**config.mk**
```make
export PLATFORM = ihp-sg13g2
export DESIGN_NAME = rf_wb_arbiter
export DESIGN_NICKNAME = d
export VERILOG_FILES = /design/src/rtl/rf_pkg.sv /design/src/rtl/wb_fifo.sv /design/src/rtl/rf_wb_arbiter.sv
export SDC_FILE = /design/constraint.sdc
export NUM_CORES = 1
export LEC_CHECK = 0
export BUFFER_PORTS_ARGS = -buffer_cell sg13g2_buf_2
export CAP_MARGIN = 20
export CORE_UTILIZATION = 55
export DETAILED_ROUTE_END_ITERATION = 7
export HOLD_SLACK_MARGIN = 0.06
export PLACE_DENSITY = 0.81
export SLEW_MARGIN = 5
export SYNTH_ARGS = -nofsm -noshare
export SYNTH_HDL_FRONTEND = slang
export SYNTH_HIERARCHICAL = 1
export SYNTH_SLANG_ARGS = --single-unit
```
**constraint.sdc**
```tcl
create_clock -name clk -period 2.3 [get_ports clk]
set_input_delay 0.46 -clock clk [delete_from_list [all_inputs] [get_ports clk]]
set_output_delay 0.46 -clock clk [all_outputs]
set_load 0.01 [all_outputs]
```
**src/rtl/rf_pkg.sv**
```systemverilog
// Shared types and defaults for the register-file writeback arbiter.
//   RF_A_WIDTH / RF_D_WIDTH : default register address / data widths
//   RF_BUF_DEPTH            : default multi-cycle result buffer depth
//   RF_STARVE_MAX           : default blocked-cycle limit before a forced drain
//   wb_req_t                : one writeback request (valid, killed, ad, wd)
//   arb_state_t             : arbiter FSM states
package rf_pkg;

  localparam int RF_A_WIDTH    = 5;
  localparam int RF_D_WIDTH    = 32;
  localparam int RF_BUF_DEPTH  = 2;
  localparam int RF_STARVE_MAX = 4;

  typedef struct packed {
    logic                  valid;
    logic                  killed;
    logic [RF_A_WIDTH-1:0] ad;
    logic [RF_D_WIDTH-1:0] wd;
  } wb_req_t;

  typedef enum logic [1:0] {
    IDLE  = 2'd0,
    PEND  = 2'd1,
    FORCE = 2'd2
  } arb_state_t;

endpackage

```
**src/rtl/wb_fifo.sv**
```systemverilog
// Circular buffer for multi-cycle writeback results.
// Entries carry a kill flag: a kill request marks every occupied entry whose
// address matches; killed entries keep their slot until popped.
//   clk, rst          : clock, asynchronous active-high reset
//   push/push_ad/wd   : enqueue at tail (caller guarantees !full)
//   pop               : retire head (caller guarantees !empty)
//   kill_en/kill_ad   : mark occupied entries with address kill_ad as killed
//   full, empty, count: occupancy
//   head_killed/ad/wd : head entry view
//   ent_live, ent_ad  : per-slot live flag (occupied and not killed) and address
module wb_fifo #(
  parameter int A_WIDTH = 5,
  parameter int D_WIDTH = 32,
  parameter int DEPTH   = 2
) (
  input  logic                              clk,
  input  logic                              rst,
  input  logic                              push,
  input  logic [A_WIDTH-1:0]                push_ad,
  input  logic [D_WIDTH-1:0]                push_wd,
  input  logic                              pop,
  input  logic                              kill_en,
  input  logic [A_WIDTH-1:0]                kill_ad,
  output logic                              full,
  output logic                              empty,
  output logic [$clog2(DEPTH+1)-1:0]        count,
  output logic                              head_killed,
  output logic [A_WIDTH-1:0]                head_ad,
  output logic [D_WIDTH-1:0]                head_wd,
  output logic [DEPTH-1:0]                  ent_live,
  output logic [DEPTH-1:0][A_WIDTH-1:0]     ent_ad
);

  localparam int PW = $clog2(DEPTH);
  localparam int CW = $clog2(DEPTH+1);

  logic [PW-1:0]      head, tail;
  logic [DEPTH-1:0]   occ_q, kill_q;
  logic [A_WIDTH-1:0] ad_q [DEPTH];
  logic [D_WIDTH-1:0] wd_q [DEPTH];

  always_ff @(posedge clk or posedge rst) begin
    if (rst) begin
      head   <= '0;
      tail   <= '0;
      count  <= '0;
      occ_q  <= '0;
      kill_q <= '0;
    end else begin
      if (kill_en) begin
        for (int i = 0; i < DEPTH; i++) begin
          if (occ_q[i] && ad_q[i] == kill_ad) kill_q[i] <= 1'b1;
        end
      end
      if (pop) begin
        occ_q[head] <= 1'b0;
        head        <= head + PW'(1);
      end
      // The tail slot is never occupied when pushing, so this cannot race the kill loop.
      if (push) begin
        occ_q[tail]  <= 1'b1;
        kill_q[tail] <= 1'b0;
        tail         <= tail + PW'(1);
      end
      count <= count + CW'(push) - CW'(pop);
    end
  end

  always_ff @(posedge clk) begin
    if (push) begin
      ad_q[tail] <= push_ad;
      wd_q[tail] <= push_wd;
    end
  end

  always_comb begin
    full        = (count == CW'(DEPTH));
    empty       = (count == '0);
    head_killed = kill_q[head];
    head_ad     = ad_q[head];
    head_wd     = wd_q[head];
    for (int i = 0; i < DEPTH; i++) begin
      ent_live[i] = occ_q[i] & ~kill_q[i];
      ent_ad[i]   = ad_q[i];
    end
  end

endmodule

```
**src/rtl/rf_wb_arbiter.sv**
```systemverilog
// Register-file write-port arbiter between the pipeline writeback (priority,
// no backpressure) and a multi-cycle unit (valid/ready). Multi-cycle results
// that cannot be written immediately are buffered; a pipeline write kills
// older buffered results to the same register. If the buffer head is blocked
// STARVE_MAX consecutive cycles, stall_req is raised for one cycle to force a drain.
//   clk, rst                : clock, asynchronous active-high reset
//   p_we, p_ad, p_wd        : pipeline writeback
//   m_valid/m_ready/m_ad/wd : multi-cycle result handshake
//   we3, ad3, wd3           : register file write port
//   pend_mask               : registers with a live buffered write outstanding
//   stall_req               : hold the pipeline writeback slot this cycle
module rf_wb_arbiter
  import rf_pkg::*;
#(
  parameter int A_WIDTH    = RF_A_WIDTH,
  parameter int D_WIDTH    = RF_D_WIDTH,
  parameter int BUF_DEPTH  = RF_BUF_DEPTH,
  parameter int STARVE_MAX = RF_STARVE_MAX
) (
  input  logic                  clk,
  input  logic                  rst,
  input  logic                  p_we,
  input  logic [A_WIDTH-1:0]    p_ad,
  input  logic [D_WIDTH-1:0]    p_wd,
  input  logic                  m_valid,
  output logic                  m_ready,
  input  logic [A_WIDTH-1:0]    m_ad,
  input  logic [D_WIDTH-1:0]    m_wd,
  output logic                  we3,
  output logic [A_WIDTH-1:0]    ad3,
  output logic [D_WIDTH-1:0]    wd3,
  output logic [2**A_WIDTH-1:0] pend_mask,
  output logic                  stall_req
);

  localparam int CW = $clog2(BUF_DEPTH+1);
  localparam int SW = $clog2(STARVE_MAX+1);

  arb_state_t state, state_d;
  logic [SW-1:0] cnt, cnt_d;

  logic full, empty, head_killed;
  logic [CW-1:0] count;
  logic [A_WIDTH-1:0] head_ad;
  logic [D_WIDTH-1:0] head_wd;
  logic [BUF_DEPTH-1:0] ent_live;
  logic [BUF_DEPTH-1:0][A_WIDTH-1:0] ent_ad;

  logic p_hit, m_live, drain, direct, enq;

  assign stall_req = (state == FORCE);
  assign m_ready   = !rst && !full;
  assign m_live    = m_valid && m_ready && (m_ad != '0);
  // A pipeline write seen during a forced drain is dropped.
  assign p_hit     = !rst && p_we && (p_ad != '0) && !stall_req;

  always_comb begin
    we3    = 1'b0;
    ad3    = '0;
    wd3    = '0;
    drain  = 1'b0;
    direct = 1'b0;
    if (!rst) begin
      if (!empty && (stall_req || !p_hit)) begin
        drain = 1'b1;
        if (!head_killed) begin
          we3 = 1'b1;
          ad3 = head_ad;
          wd3 = head_wd;
        end
      end else if (p_hit) begin
        we3 = 1'b1;
        ad3 = p_ad;
        wd3 = p_wd;
      end else if (m_live && empty) begin
        direct = 1'b1;
        we3    = 1'b1;
        ad3    = m_ad;
        wd3    = m_wd;
      end
    end
  end

  // A concurrent accept to the register the pipeline is writing is already stale.
  assign enq = m_live && !direct && !(p_hit && m_ad == p_ad);

  wb_fifo #(
    .A_WIDTH (A_WIDTH),
    .D_WIDTH (D_WIDTH),
    .DEPTH   (BUF_DEPTH)
  ) u_fifo (
    .clk         (clk),
    .rst         (rst),
    .push        (enq),
    .push_ad     (m_ad),
    .push_wd     (m_wd),
    .pop         (drain),
    .kill_en     (p_hit),
    .kill_ad     (p_ad),
    .full        (full),
    .empty       (empty),
    .count       (count),
    .head_killed (head_killed),
    .head_ad     (head_ad),
    .head_wd     (head_wd),
    .ent_live    (ent_live),
    .ent_ad      (ent_ad)
  );

  always_comb begin
    pend_mask = '0;
    for (int i = 0; i < BUF_DEPTH; i++) begin
      if (ent_live[i]) pend_mask[ent_ad[i]] = 1'b1;
    end
  end

  always_comb begin
    state_d = state;
    cnt_d   = cnt;
    case (state)
      IDLE: begin
        if (enq) state_d = PEND;
      end
      PEND: begin
        if (drain) begin
          cnt_d = '0;
          if (count == CW'(1) && !enq) state_d = IDLE;
        end else if (p_hit) begin
          if (cnt == SW'(STARVE_MAX-1)) begin
            state_d = FORCE;
            cnt_d   = '0;
          end else begin
            cnt_d = cnt + SW'(1);
          end
        end
      end
      FORCE: begin
        cnt_d   = '0;
        state_d = (count == CW'(1) && !enq) ? IDLE : PEND;
      end
      default: begin
        state_d = IDLE;
        cnt_d   = '0;
      end
    endcase
  end

  always_ff @(posedge clk or posedge rst) begin
    if (rst) begin
      state <= IDLE;
      cnt   <= '0;
    end else begin
      state <= state_d;
      cnt   <= cnt_d;
    end
  end

  // Upstream must hold p_we low while stall_req is high.
  a_no_pwe_in_force: assert property (@(posedge clk) disable iff (rst) !(stall_req && p_we))
    else $error("p_we asserted while stall_req is high");

endmodule
```
After elaboration in Yosys (flattened, before gate mapping) --
Memories as Yosys holds them, arrays and structs flattened. Index checks and enable logic that the tools add are counted.
Word-level totals: bits in registers 13, RAM bits 74, input bits 78, logic and storage cells 129, memories 2
Operators by class: add/subtract/negate cells 5, $lt $le $gt $ge 8, eq/ne operators 12, muxes and demuxes 51, bitwise logic cells 11, reduce and logical (&&, ||, !) cells 33
Memories:
- u_fifo.wd_q | words 2, width 32, read ports 1, clocked after memory_dff 0, wr ports 1, RTL line wb_fifo.sv:40 | logic [D_WIDTH-1:0] wd_q [DEPTH];
- u_fifo.ad_q | words 2, width 5, read ports 3, clocked after memory_dff 0, wr ports 1, RTL line wb_fifo.sv:39 | logic [A_WIDTH-1:0] ad_q [DEPTH];
Operators with widths (number):
- $mux W32 | 7
- $or A32 B32 Y32 | 1
- $mux W5 | 5
- $mux W1 | 21
- $logic_and A1 B1 Y1 | 18
- $mux W2 | 9
- $eq A5 B5 Y1 | 3
- $lt A5 B6 Y1 const B | 2
- $demux W1 S5 | 2
- $ge A5 B1 Y1 const B | 2
- $reduce_bool A5 Y1 | 2
- $mux W3 | 3
- $logic_not A1 Y1 | 8
- $ne A3 B2 Y1 const B | 2
- $pmux W2 S3 | 1
- $pmux W3 S2 | 1
- $and A2 B2 Y2 | 2
- $eq A2 B1 Y1 const B | 2
- $eq A2 B2 Y1 const B | 2
- $logic_not A2 Y1 | 2
- $lt A1 B2 Y1 const B | 2
- $not A2 Y2 | 2
- $reduce_and A4 Y1 | 1
- $add A3 B1 Y3 const B | 1
- other kinds (13) | 19

Logic depth before layout (Yosys ltp) --
Gate-level depths: netlist of run 1.
depth after elaboration 18, mapped depth 13

Modules after synthesis --
The synthesis of run 1 kept the hierarchy.
By module, submodules not included:
- wb_fifo | instances 1, cells each 248, area an instance 6691.5 um^2
- rf_wb_arbiter | instances 1, cells each 369, area an instance 3425.4 um^2

Least setup slack after synthesis of run 1 --
OpenSTA, ideal clock, no wires.
path type input -> register, from in rst, to mem u_fifo.ad_q[0][4], data arrival time 1.671 ns, slack 0.506 ns, stages 13, cells stage by stage buf_4 > nand2b_1 > a221oi_1 > buf_2 > buf_8 > nand2b_1 > nand3_1 > inv_1 > buf_8 > nor2b_2 > buf_8 > buf_8 > mux2_1
On the way: word-level cells in the longest chain between the ends 14, elaborated cells on any way between the ends 22
Ends and longest elaborated chain:
- start: declaration | RTL line rf_wb_arbiter.sv:21 | input logic rst,
- $logic_not A1 Y1 (no line)
- $logic_and A1 B1 Y1, on equally long branches | RTL line rf_wb_arbiter.sv:52, rf_wb_arbiter.sv:55
- $logic_and A1 B1 Y1, on equally long branches (2 in a row) | RTL line rf_wb_arbiter.sv:53, rf_wb_arbiter.sv:55
- $logic_and A1 B1 Y1 or $logic_not A1 Y1 (tied branches) | RTL line rf_wb_arbiter.sv:75, rf_wb_arbiter.sv:64
- $mux W1 or $logic_or A1 B1 Y1 (tied branches) | RTL line rf_wb_arbiter.sv:75, rf_wb_arbiter.sv:64
- $mux W1 or $logic_and A1 B1 Y1 (tied branches) | RTL line rf_wb_arbiter.sv:71, rf_wb_arbiter.sv:64
- $mux W1 | RTL line rf_wb_arbiter.sv:64 | if (!empty && (stall_req || !p_hit)) begin
- $mux W1 | RTL line rf_wb_arbiter.sv:63 | if (!rst) begin
- $logic_not A1 Y1 | RTL line rf_wb_arbiter.sv:85 | assign enq = m_live && !direct && !(p_hit && m_ad == p_ad);
- $logic_and A1 B1 Y1 | RTL line rf_wb_arbiter.sv:85
- $logic_and A1 B1 Y1 (*) | RTL line rf_wb_arbiter.sv:85
- named net enq | RTL line rf_wb_arbiter.sv:49 | logic p_hit, m_live, drain, direct, enq;
- $mux W1 (*) | RTL line wb_fifo.sv:70 | if (push) begin
- $mux W1 (implied by the code) (*) | RTL line wb_fifo.sv:71 | ad_q[tail] <= push_ad;
- end: declaration | RTL line wb_fifo.sv:39
The timed path passes the listed nets; every way through them passes the cells marked *.

Worst setup path after layout of run 1 --
from in p_ad[1], to out wd3[11]
On the way: word-level cells in the longest chain between the ends 8, elaborated cells on any way between the ends 9
Ends and longest elaborated chain:
- start: declaration | RTL line rf_wb_arbiter.sv:23 | input logic [A_WIDTH-1:0] p_ad,
- $reduce_bool A5 Y1 (*) | RTL line rf_wb_arbiter.sv:55 | assign p_hit = !rst && p_we && (p_ad != '0) && !stall_req;
- $logic_and A1 B1 Y1 (*) (2 in a row) | RTL line rf_wb_arbiter.sv:55
- $logic_not A1 Y1 | RTL line rf_wb_arbiter.sv:64
- $logic_or A1 B1 Y1 | RTL line rf_wb_arbiter.sv:64
- $logic_and A1 B1 Y1 | RTL line rf_wb_arbiter.sv:64
- $mux W32 (*) | RTL line rf_wb_arbiter.sv:64
- $mux W32 (*) | RTL line rf_wb_arbiter.sv:63
- end: declaration | RTL line rf_wb_arbiter.sv:31 | output logic [D_WIDTH-1:0] wd3,
Mark *: on every way between the ends. The rest lies on a longest branch, timed or not.

==> results of run 1 <==
[synth_stat cells (2+ instances only)]
master    count  area [µm²]
a21o_1        2        25.4
nand3b_1      6        76.2
xnor2_1      14         203
o21ai_1      71         644
buf_1        14         102
mux2_1      112        2030
nand4_1      12         131
and3_1        2        25.4
buf_2        14         127
nor2b_1      14         127
nand2_1     101         733
nand2b_1     19         172
buf_4         3        43.5
a21oi_1      40         363
nand3_1       7        63.5
and2_1        4        36.3
a221oi_1      3        43.5
dfrbpq_1     87        4260
a22oi_1       5        54.2
nor4_1        2        21.8
inv_1        11        59.9
buf_8         9         212
nor2_1       48         348
xor2_1        6        87.1
nor3_1        5        45.4
[worst paths after layout]
check / start / end / cells past startpoint
max: p_ad[1] / wd3[11] / 9
min: cnt[2] / cnt[2] / 1
max reg2reg: state[0] / u_fifo/ad_q[1][3] / 10
min reg2reg: cnt[2] / cnt[2] / 1
max in group asynchronous: rst / u_fifo/count[0] / 4
min in group asynchronous: rst / state[1] / 4
[power by group]
part           total [mW]  internal (mW)  switching [mW]
clock               0.934          0.536           0.398
combinational        2.59           1.35            1.24
sequential           3.40           3.05           0.348
total                6.92           4.93            1.98
[state kept, by name (all words and copies together), names as in the netlist]
name / cells
cnt: 3
u_fifo/wd_q: 64
state: 2
u_fifo/ad_q: 10
u_fifo/tail: 1
u_fifo/occ_q: 2
u_fifo/head: 1
u_fifo/kill_q: 2
u_fifo/count: 2
[final cells by class]
class                           instances  area (µm²)
Sequential cell                        87        4260
Clock inverter                          9        49.0
Fill cell                             868        5460
Clock buffer                           17         392
Timing Repair Buffer                  210        1830
Multi-Input combinational cell        478        5310
Inverter                               11        59.9
Tie cell                               74         537
[cells by family (layout without fill, tap and decap cells)]
family,count (synthesis),after routing
flip-flops,87,87
buffers and inverters,51,247
multiplexers,112,112
other,1,74
AO/OA/AOI/OAI,121,121
AND/OR/NAND/NOR,225,225
XOR/XNOR,20,20
[critical path, cell delays in order]
cell      delay (ps)
buf_2            100
nor3_2           170
a221oi_1         170
nor4_2           190
buf_2            170
buf_1            180
nand2_1           80
o21ai_1           50
buf_2            110
[timing repair]
item                       4_1_cts  5_1_grt
setup endpoints to repair        0       20
resized for setup                0       10
setup buffers                    0        4
[layout by cell type (no fill, tap or decap), types with 3 or more instances in the layout]
cell type,netlist,routed
and2_1,4,4
buf_8,9,17
buf_1,14,47
nand2b_1,19,19
mux2_1,112,112
tiehi,1,74
a22oi_1,5,5
nand4_1,12,12
o21ai_1,71,71
nor2b_1,14,14
inv_1,11,20
nor2_1,48,47
nand3_1,7,7
nand2_1,101,101
xnor2_1,14,14
dfrbpq_1,87,86
a221oi_1,3,3
nor3_1,5,5
buf_2,14,162
nand3b_1,6,6
a21oi_1,40,40
xor2_1,6,6
[layer usage]
metal	wire length, µm	track usage [%]	vias to the layer above
Metal5	0	0	-
Metal4	829	0.234	0
Metal3	9240	15.4	167
Metal2	12000	26.4	2318
Metal1	-	-	2645
[through the flow]
stage / setup slack, ps / cells / area [µm²]
detailed placement: 43.8 / 856 / 12000
CTS: 34.6 / 882 / 12400
finish: 158 / 886 / 12400
floorplan: 506 / 690 / 10600
global placement: 133 / 856 / 12000
global route: 9.88 / 886 / 12400
==> results.md, run 1 <==
* Cell variety after synth at 31
* Critical path required time at 1840 ps
* Rel. slew slack at 84.5%
* Hpwl dp at 17.7 mm
* Final setup vio count at 0
* Cells after Synth at 617
* Row cnt at 35
* Vias in the first global route at 5,266
* Via count at 5,130
* Nets at 957
* CORE AREA at 17,900 µm²
* Die area at 29,100 µm²
* CTS buffer count at 17
* Compound-Gate Fraction of Synth Area at 11.2%
* Grt ovf at 0
* Leak Pwr at 419 nW
* Crit. End Element: output pin
* ANT cells at 0
* I/O pin cnt at 150
* Chip width at 171 µm
* Power Density at 556 nW/µm²
* Mux cell area share after synthesis at 20.1%
* Setup TNS at 0 ps
* Min Clock Period, post-route at 2140 ps
* Number of port buffers at 149
* CP max FO at 8
* Ratio of cells with drive above 1 in the final layout at 21.0%
* Initial Util at 56.5%
* Root buffer cell: buf_4
* Yosys reg bits at 87
* Clock Tree Buf Depth at 2
* First drt pass iteration count at 4
* XOR/XNOR Fraction of Synth Area at 2.87%
* Worst reg2reg setup slack at 450 ps
* CTS tree: done
* Syn Area/Cell at 16.4 µm²
* Largest net degree at the start of global routing at 17
* Crit start category: input pin
* Worst hold slack at 284 ps
* GR Util All Layers at 10.2%
* FMAX at 467 MHz
* Worst-Skew Late Latency at 330 ps
* Clk sinks at 87
* Worst slew pin tran at 389 ps
* Avg Vias per Cell at 5.79
* DRC Markers at 0
* Slew Viols, Final at 0
* Yosys warning count at 4
* Status: complete, but fails checks
* Max-fanout violation count at 1
* Post-DRT Antenna Nets at 0
* Crit Path Category: input pin to output pin
* H-tree Lvls at 4
* First-pass GRT wire length at 34.5 mm
* Initial antenna violation count at 0
* Initial DRC count at 314
* Die Y at 171 µm
* Post-synthesis simple-gate area fraction at 18.3%
* Hold WC Path Type: flip-flop to flip-flop
* Failing checks: fanout limit
* Tap Cells at 0
* Final core utilization at 69.5%
* Global placement routability congestion at 0.522
* Worst endpoint data arrival time at 1680 ps
* Synth-to-layout area growth at 23.0%
* Peak VDD IR at 11,100 µV
* Tot Pwr at 6.92 mW
* MaxCap Viol Count at 0
* Post-synth top flop: dfrbpq_1
* Synth Cell Area at 10,100 µm²
* Reg clk slew, reported paths at 30 ps
* Final hold violation count at 0
* WL/cell at 24.9 µm
* Period Utilization, post-route at 93.1%
* Routed wire length at 22.1 mm
* Seq/Total Area, Yosys at 42.1%
* Hold-fix buffers, CTS at 0
* Final Skew at 3.82 ps
* Main combinational cell family by area after synthesis: multiplexers
* RSZ-0062 raised after global routing: no
Power figures use the tool's default switching activity.
==> inputs of run 2 (changes only) <==
--- a/config.mk
+++ b/config.mk
@@ -7,10 +7,13 @@
 export LEC_CHECK = 0
 export BUFFER_PORTS_ARGS = -buffer_cell sg13g2_buf_2
 export CAP_MARGIN = 20
-export CORE_UTILIZATION = 55
+export CELL_PAD_IN_SITES_DETAIL_PLACEMENT = 1
+export CELL_PAD_IN_SITES_GLOBAL_PLACEMENT = 2
+export CORE_UTILIZATION = 36
+export CTS_CLUSTER_SIZE = 5
 export DETAILED_ROUTE_END_ITERATION = 7
 export HOLD_SLACK_MARGIN = 0.06
-export PLACE_DENSITY = 0.81
+export PLACE_DENSITY = 0.82
 export SLEW_MARGIN = 5
 export SYNTH_ARGS = -nofsm -noshare
 export SYNTH_HDL_FRONTEND = slang
==> results.md, run 2 (synthesized netlist as in run 1, its figures left out) <==
* Hold WC Path Type: flip-flop to flip-flop
* Max-fanout violation count at 1
* Root buffer cell: buf_8
* DRC Markers at 0
* Rel. slew slack at 83.9%
* Tap Cells at 0
* Die Y at 203 µm
* Ratio of cells with drive above 1 in the final layout at 21.3%
* Clk sinks at 87
* Final instance area at 12,800 µm²
* Initial DRC count at 234
* Initial antenna violation count at 0
* Placed inst area at 12,000 µm²
* Grt ovf at 0
* MaxCap Viol Count at 0
* Vias in the first global route at 5,745
* Avg Vias per Cell at 5.71
* Biggest register: u_fifo/wd_q
* Largest net degree at the start of global routing at 17
* Metal2 WL at 13.8 mm
* GR Util All Layers at 8.28%
* Metal4 WL at 270 µm
* Status: complete, but fails checks
* FMAX at 460 MHz
* Worst slew pin tran at 403 ps
* Die area at 41,100 µm²
* Final setup vio count at 0
* Setup TNS at 0 ps
* Global placement routability congestion at 0.566
* Row cnt at 43
* ANT cells at 0
* Failing checks: fanout limit
* Reg clk slew, reported paths at 30 ps
* Most common cell after layout, fill and taps aside: buf_2
* Period Utilization, post-route at 94.6%
* Max FFs per register at 64
* Power Density at 591 nW/µm²
* Crit start category: input pin
* Critical path required time at 1840 ps
* H-tree Lvls at 4
* Metal3 WL at 11.0 mm
* RSZ-0062 raised after global routing: no
* Crit. End Element: output pin
* Routed wire length at 25.1 mm
* Hpwl dp at 20.6 mm
* First drt pass iteration count at 4
* Setup repair bufs after CTS at 0
* Clock Tree Buf Depth at 2
* Post-DRT Antenna Nets at 0
* Crit Path Category: input pin to output pin
* Final Skew at 5.77 ps
* CTS buffer count at 17
* Worst-Skew Late Latency at 300 ps
* Peak VDD IR at 11,400 µV
* CTS tree: done
* Worst endpoint data arrival time at 1720 ps
* WL/cell at 28.3 µm
* Chip width at 203 µm
* CORE AREA at 27,200 µm²
* Most frequent cells in the layout: buf_2, mux2_1, nand2_1
* Min Clock Period, post-route at 2180 ps
* Initial Util at 37.3%
* Largest registers: u_fifo/wd_q x64, u_fifo/ad_q x10, cnt x3
* Leak Pwr at 888 nW
* Via count at 5,060
* Nets at 957
* I/O pin cnt at 150
* Synth-to-layout area growth at 26.6%
* Slew Viols, Final at 0
* First-pass GRT wire length at 39.7 mm
* Number of port buffers at 149
* Final hold violation count at 0
* CP max FO at 6
## run 2: cell count changes in the layout (fill, tap and decap cells not counted)
cell / previous run / this run
buf_8: 17 / 2
buf_2: 162 / 165
dfrbpq_1: 86 / 87
buf_1: 47 / 44
nor2_2: 1 / 2
buf_16: 0 / 16
dfrbpq_2: 1 / 0
nor2_1: 47 / 46
buf_4: 1 / 0
## run 2: layout make-up
| cell class | instances | area (µm²) |
|---|---|---|
| Sequential cell | 87 | 4260 |
| Fill cell | 1916 | 14300 |
| Clock buffer | 17 | 749 |
| Timing Repair Buffer | 210 | 1840 |
| Tie cell | 74 | 537 |
| Multi-Input combinational cell | 478 | 5310 |
| Clock inverter | 9 | 49.0 |
| Inverter | 11 | 59.9 |
## run 2: where the power goes
| part | switching (mW) | internal [mW] |
|---|---|---|
| Sequential | 0.349 | 3.05 |
| Combinational | 1.27 | 1.36 |
| Clock | 0.489 | 1.05 |
## run 2: timing repair
action,in CTS,in global routing
setup endpoints to repair,7,30
gates resized for setup,1,9
hold buffers,0,0
## run 2: final timing paths
path                            startpoint           endpoint  slack (ps)  cells past startpoint
worst max register to register    state[0]  u_fifo/wd_q[0][1]         430                      9
worst max-delay path               p_ad[0]             wd3[1]         120                      9
worst min-delay path                cnt[2]             cnt[2]         280                      1
max in group asynchronous              rst    u_fifo/count[1]        1370                      4
worst min register to register      cnt[2]             cnt[2]         280                      1
min in group asynchronous              rst             cnt[1]         650                      3
## run 2: through the flow
stage / worst slack, ps / total power [mW] / utilization [%] / cells / hold WS [ps]
final: 124 / 7.57 / 47.2 / 886 / 278
after global routing: 5.91 / 8.03 / 47.2 / 886 / 288
after global placement: 137 / 5.94 / 44.2 / 860 / 266
after CTS: 5.43 / 7.63 / 47.1 / 886 / 278
after detailed placement: 59.3 / 6.05 / 44.2 / 860 / 270
after floorplan: 506 / 5.22 / - / 690 / 256
## run 2: worst max-delay path, cell delays in order
cell and delay (ps):
buf_2 100, nor3_2 160, a221oi_1 150, nor4_2 230, buf_1 220, buf_1 160
nand2_1 70, o21ai_1 50, buf_2 110
## run 2: routing by layer
| metal | share of wire, % | track usage (%) | vias to the layer above |
|---|---|---|---|
| Metal5 | 0 | 0 | - |
| Metal1 | - | - | 2654 |
| Metal3 | 44 | 13.1 | 47 |
| Metal2 | 55 | 20.7 | 2359 |
| Metal4 | 1.1 | 0.151 | 0 |
==> inputs of run 3 (changes only) <==
--- a/config.mk
+++ b/config.mk
@@ -9,6 +9,7 @@
 export CAP_MARGIN = 20
 export CELL_PAD_IN_SITES_DETAIL_PLACEMENT = 1
 export CELL_PAD_IN_SITES_GLOBAL_PLACEMENT = 2
+export CORE_ASPECT_RATIO = 1.25
 export CORE_UTILIZATION = 36
 export CTS_CLUSTER_SIZE = 5
 export DETAILED_ROUTE_END_ITERATION = 7
==> results.md, run 3 (synthesized netlist as in run 1, its figures left out) <==
* Status: complete, but fails checks
* Failing checks: fanout limit
* CTS buffer count at 17
* Power Density at 587 nW/µm²
* CP max FO at 8
* Final Skew at 3.71 ps
* DRC Markers at 0
* Tap Cells at 0
* Worst endpoint data arrival time at 1700 ps
* Worst slew pin tran at 364 ps
* Max FFs per register at 64
* Initial DRC count at 213
* Via count at 5,086
* Initial antenna violation count at 0
* FMAX at 462 MHz
* Slowest stage delay, CP at 190 ps
* ANT cells at 0
* Worst path cell trace: buf_2 > nor3_2 > a221oi_1 > nor4_2 > buf_4 > buf_1 > nand2_1 > o21ai_1 > buf_2
* Reg-to-reg endpoint: u_fifo/wd_q[0][22]
* Root buffer cell: buf_8
* Vias in the first global route at 5,474
* First drt pass iteration count at 4
* Avg Vias per Cell at 5.70
* Routed wire length at 25.1 mm
* Synth-to-layout area growth at 27.5%
* Number of port buffers at 149
* Biggest register: u_fifo/wd_q
* Nets at 963
* I/O pin cnt at 150
* Clock Tree Buf Depth at 2
* Combinational Power Share at 34.9%
* Clk sinks at 87
* Clock group share of total power at 20.3%
* Crit start category: input pin
* Final hold violation count at 0
* CORE AREA at 27,600 µm²
* Largest net degree at the start of global routing at 17
* Multi-input gate area at 5300 µm²
* Grt ovf at 0
* Reg clk slew, reported paths at 30 ps
* CTS tree: done
* Worst R2R Path Depth at 10
* Sequential share of power at 44.9%
* Rel. slew slack at 85.5%
* First-pass GRT wire length at 38.7 mm
* Worst path slowest cell: nor4_2
* Period Utilization, post-route at 94.1%
* Slew Viols, Final at 0
* Hold path start: cnt[2]
* Min Clock Period, post-route at 2160 ps
* Hpwl dp at 20.6 mm
* Chip width at 185 µm
* Crit Path Category: input pin to output pin
* GR Util All Layers at 8.23%
* Leak Pwr at 916 nW
* Net Sw Frac at 27.7%
* Hold path cells at 1
* Max-fanout violation count at 1
* Critical path required time at 1840 ps
* Die area at 41,100 µm²
* H-tree Lvls at 4
* Crit. End Element: output pin
* Worst hold slack at 281 ps
* Fill cells at 1,947
* Initial Util at 36.6%
* MaxCap Viol Count at 0
* FF/Latch Area at 4260 µm²
* Worst reg2reg startpoint: state[0]
* Row cnt at 49
* Hold WC Path Type: flip-flop to flip-flop
* Most frequent cells in the layout: buf_2, mux2_1, nand2_1
* CP most frequent cell: buf_2
* Tot Pwr at 7.57 mW
* Worst setup margin at 135 ps
* Final setup vio count at 0
* Most common cell after layout, fill and taps aside: buf_2
* WL/cell at 28.1 µm
* Die Y at 222 µm
* Net switching power figure at 2.10 mW
* Hold Path Sink: cnt[2]
* Largest registers: u_fifo/wd_q x64, u_fifo/ad_q x10, cnt x3
* Pint at 5.47 mW
* Worst reg2reg setup slack at 470 ps
* Worst-Skew Late Latency at 290 ps
* Ratio of cells with drive above 1 in the final layout at 21.6%
* Post-DRT Antenna Nets at 0
* Hold-fix buffers, CTS at 0
* Global placement routability congestion at 0.530
* Setup TNS at 0 ps
* DP Worst Slack at 95.2 ps
* Peak VDD IR at 7820 µV
run 3: through the flow:
stage,util [%],std cells,cell area (µm²)
final,46.7,892,12900
after global routing,46.7,892,12900
after CTS,46.5,887,12800
after detailed placement,43.6,861,12100
after global placement,43.6,861,12100
after floorplan,-,690,10600
run 3: what timing repair did:
item | in CTS | in global routing
gates resized for setup | 0 | 6
setup buffers | 0 | 5
endpoints found under the setup margin | 0 | 13
run 3: cell type report:
class	instances	area share, %
clock buffer	17	5.81
clock inverter	9	0.380
inverter	11	0.464
multi-input combinational	478	41.1
sequential	87	33.0
tie	74	4.16
timing repair buffer	216	15.0
run 3: routing by layer:
metal	global-route usage [%]	wire length, µm
Metal2	22.3	14400
Metal5	0	0
Metal3	11.7	10300
Metal4	0	476
run 3: power groups by stage:
stage / Clock (mW) / Combinational (mW) / Sequential (mW)
global route: 1.63 / 2.92 / 3.47
floorplan: 0 / 1.91 / 3.30
CTS: 1.56 / 2.66 / 3.41
global placement: 0 / 2.57 / 3.39
finish: 1.53 / 2.64 / 3.40
detailed placement: 0 / 2.64 / 3.42
run 3: worst max path at each step:
stage	cells past startpoint	end	from
final	9	wd3[10]	p_ad[1]
after global routing	9	wd3[10]	state[0]
after CTS	8	wd3[25]	state[0]
after detailed placement	9	wd3[25]	p_ad[2]
after global placement	10	wd3[9]	rst
after floorplan	13	u_fifo/ad_q[0][4]	rst
run 3: critical path: cells and delay by family:
family | cells | cell delay, ps
and+or+nand+nor | 3 | 440
AOI/OAI and AO/OA | 2 | 230
buffers and inverters | 4 | 560
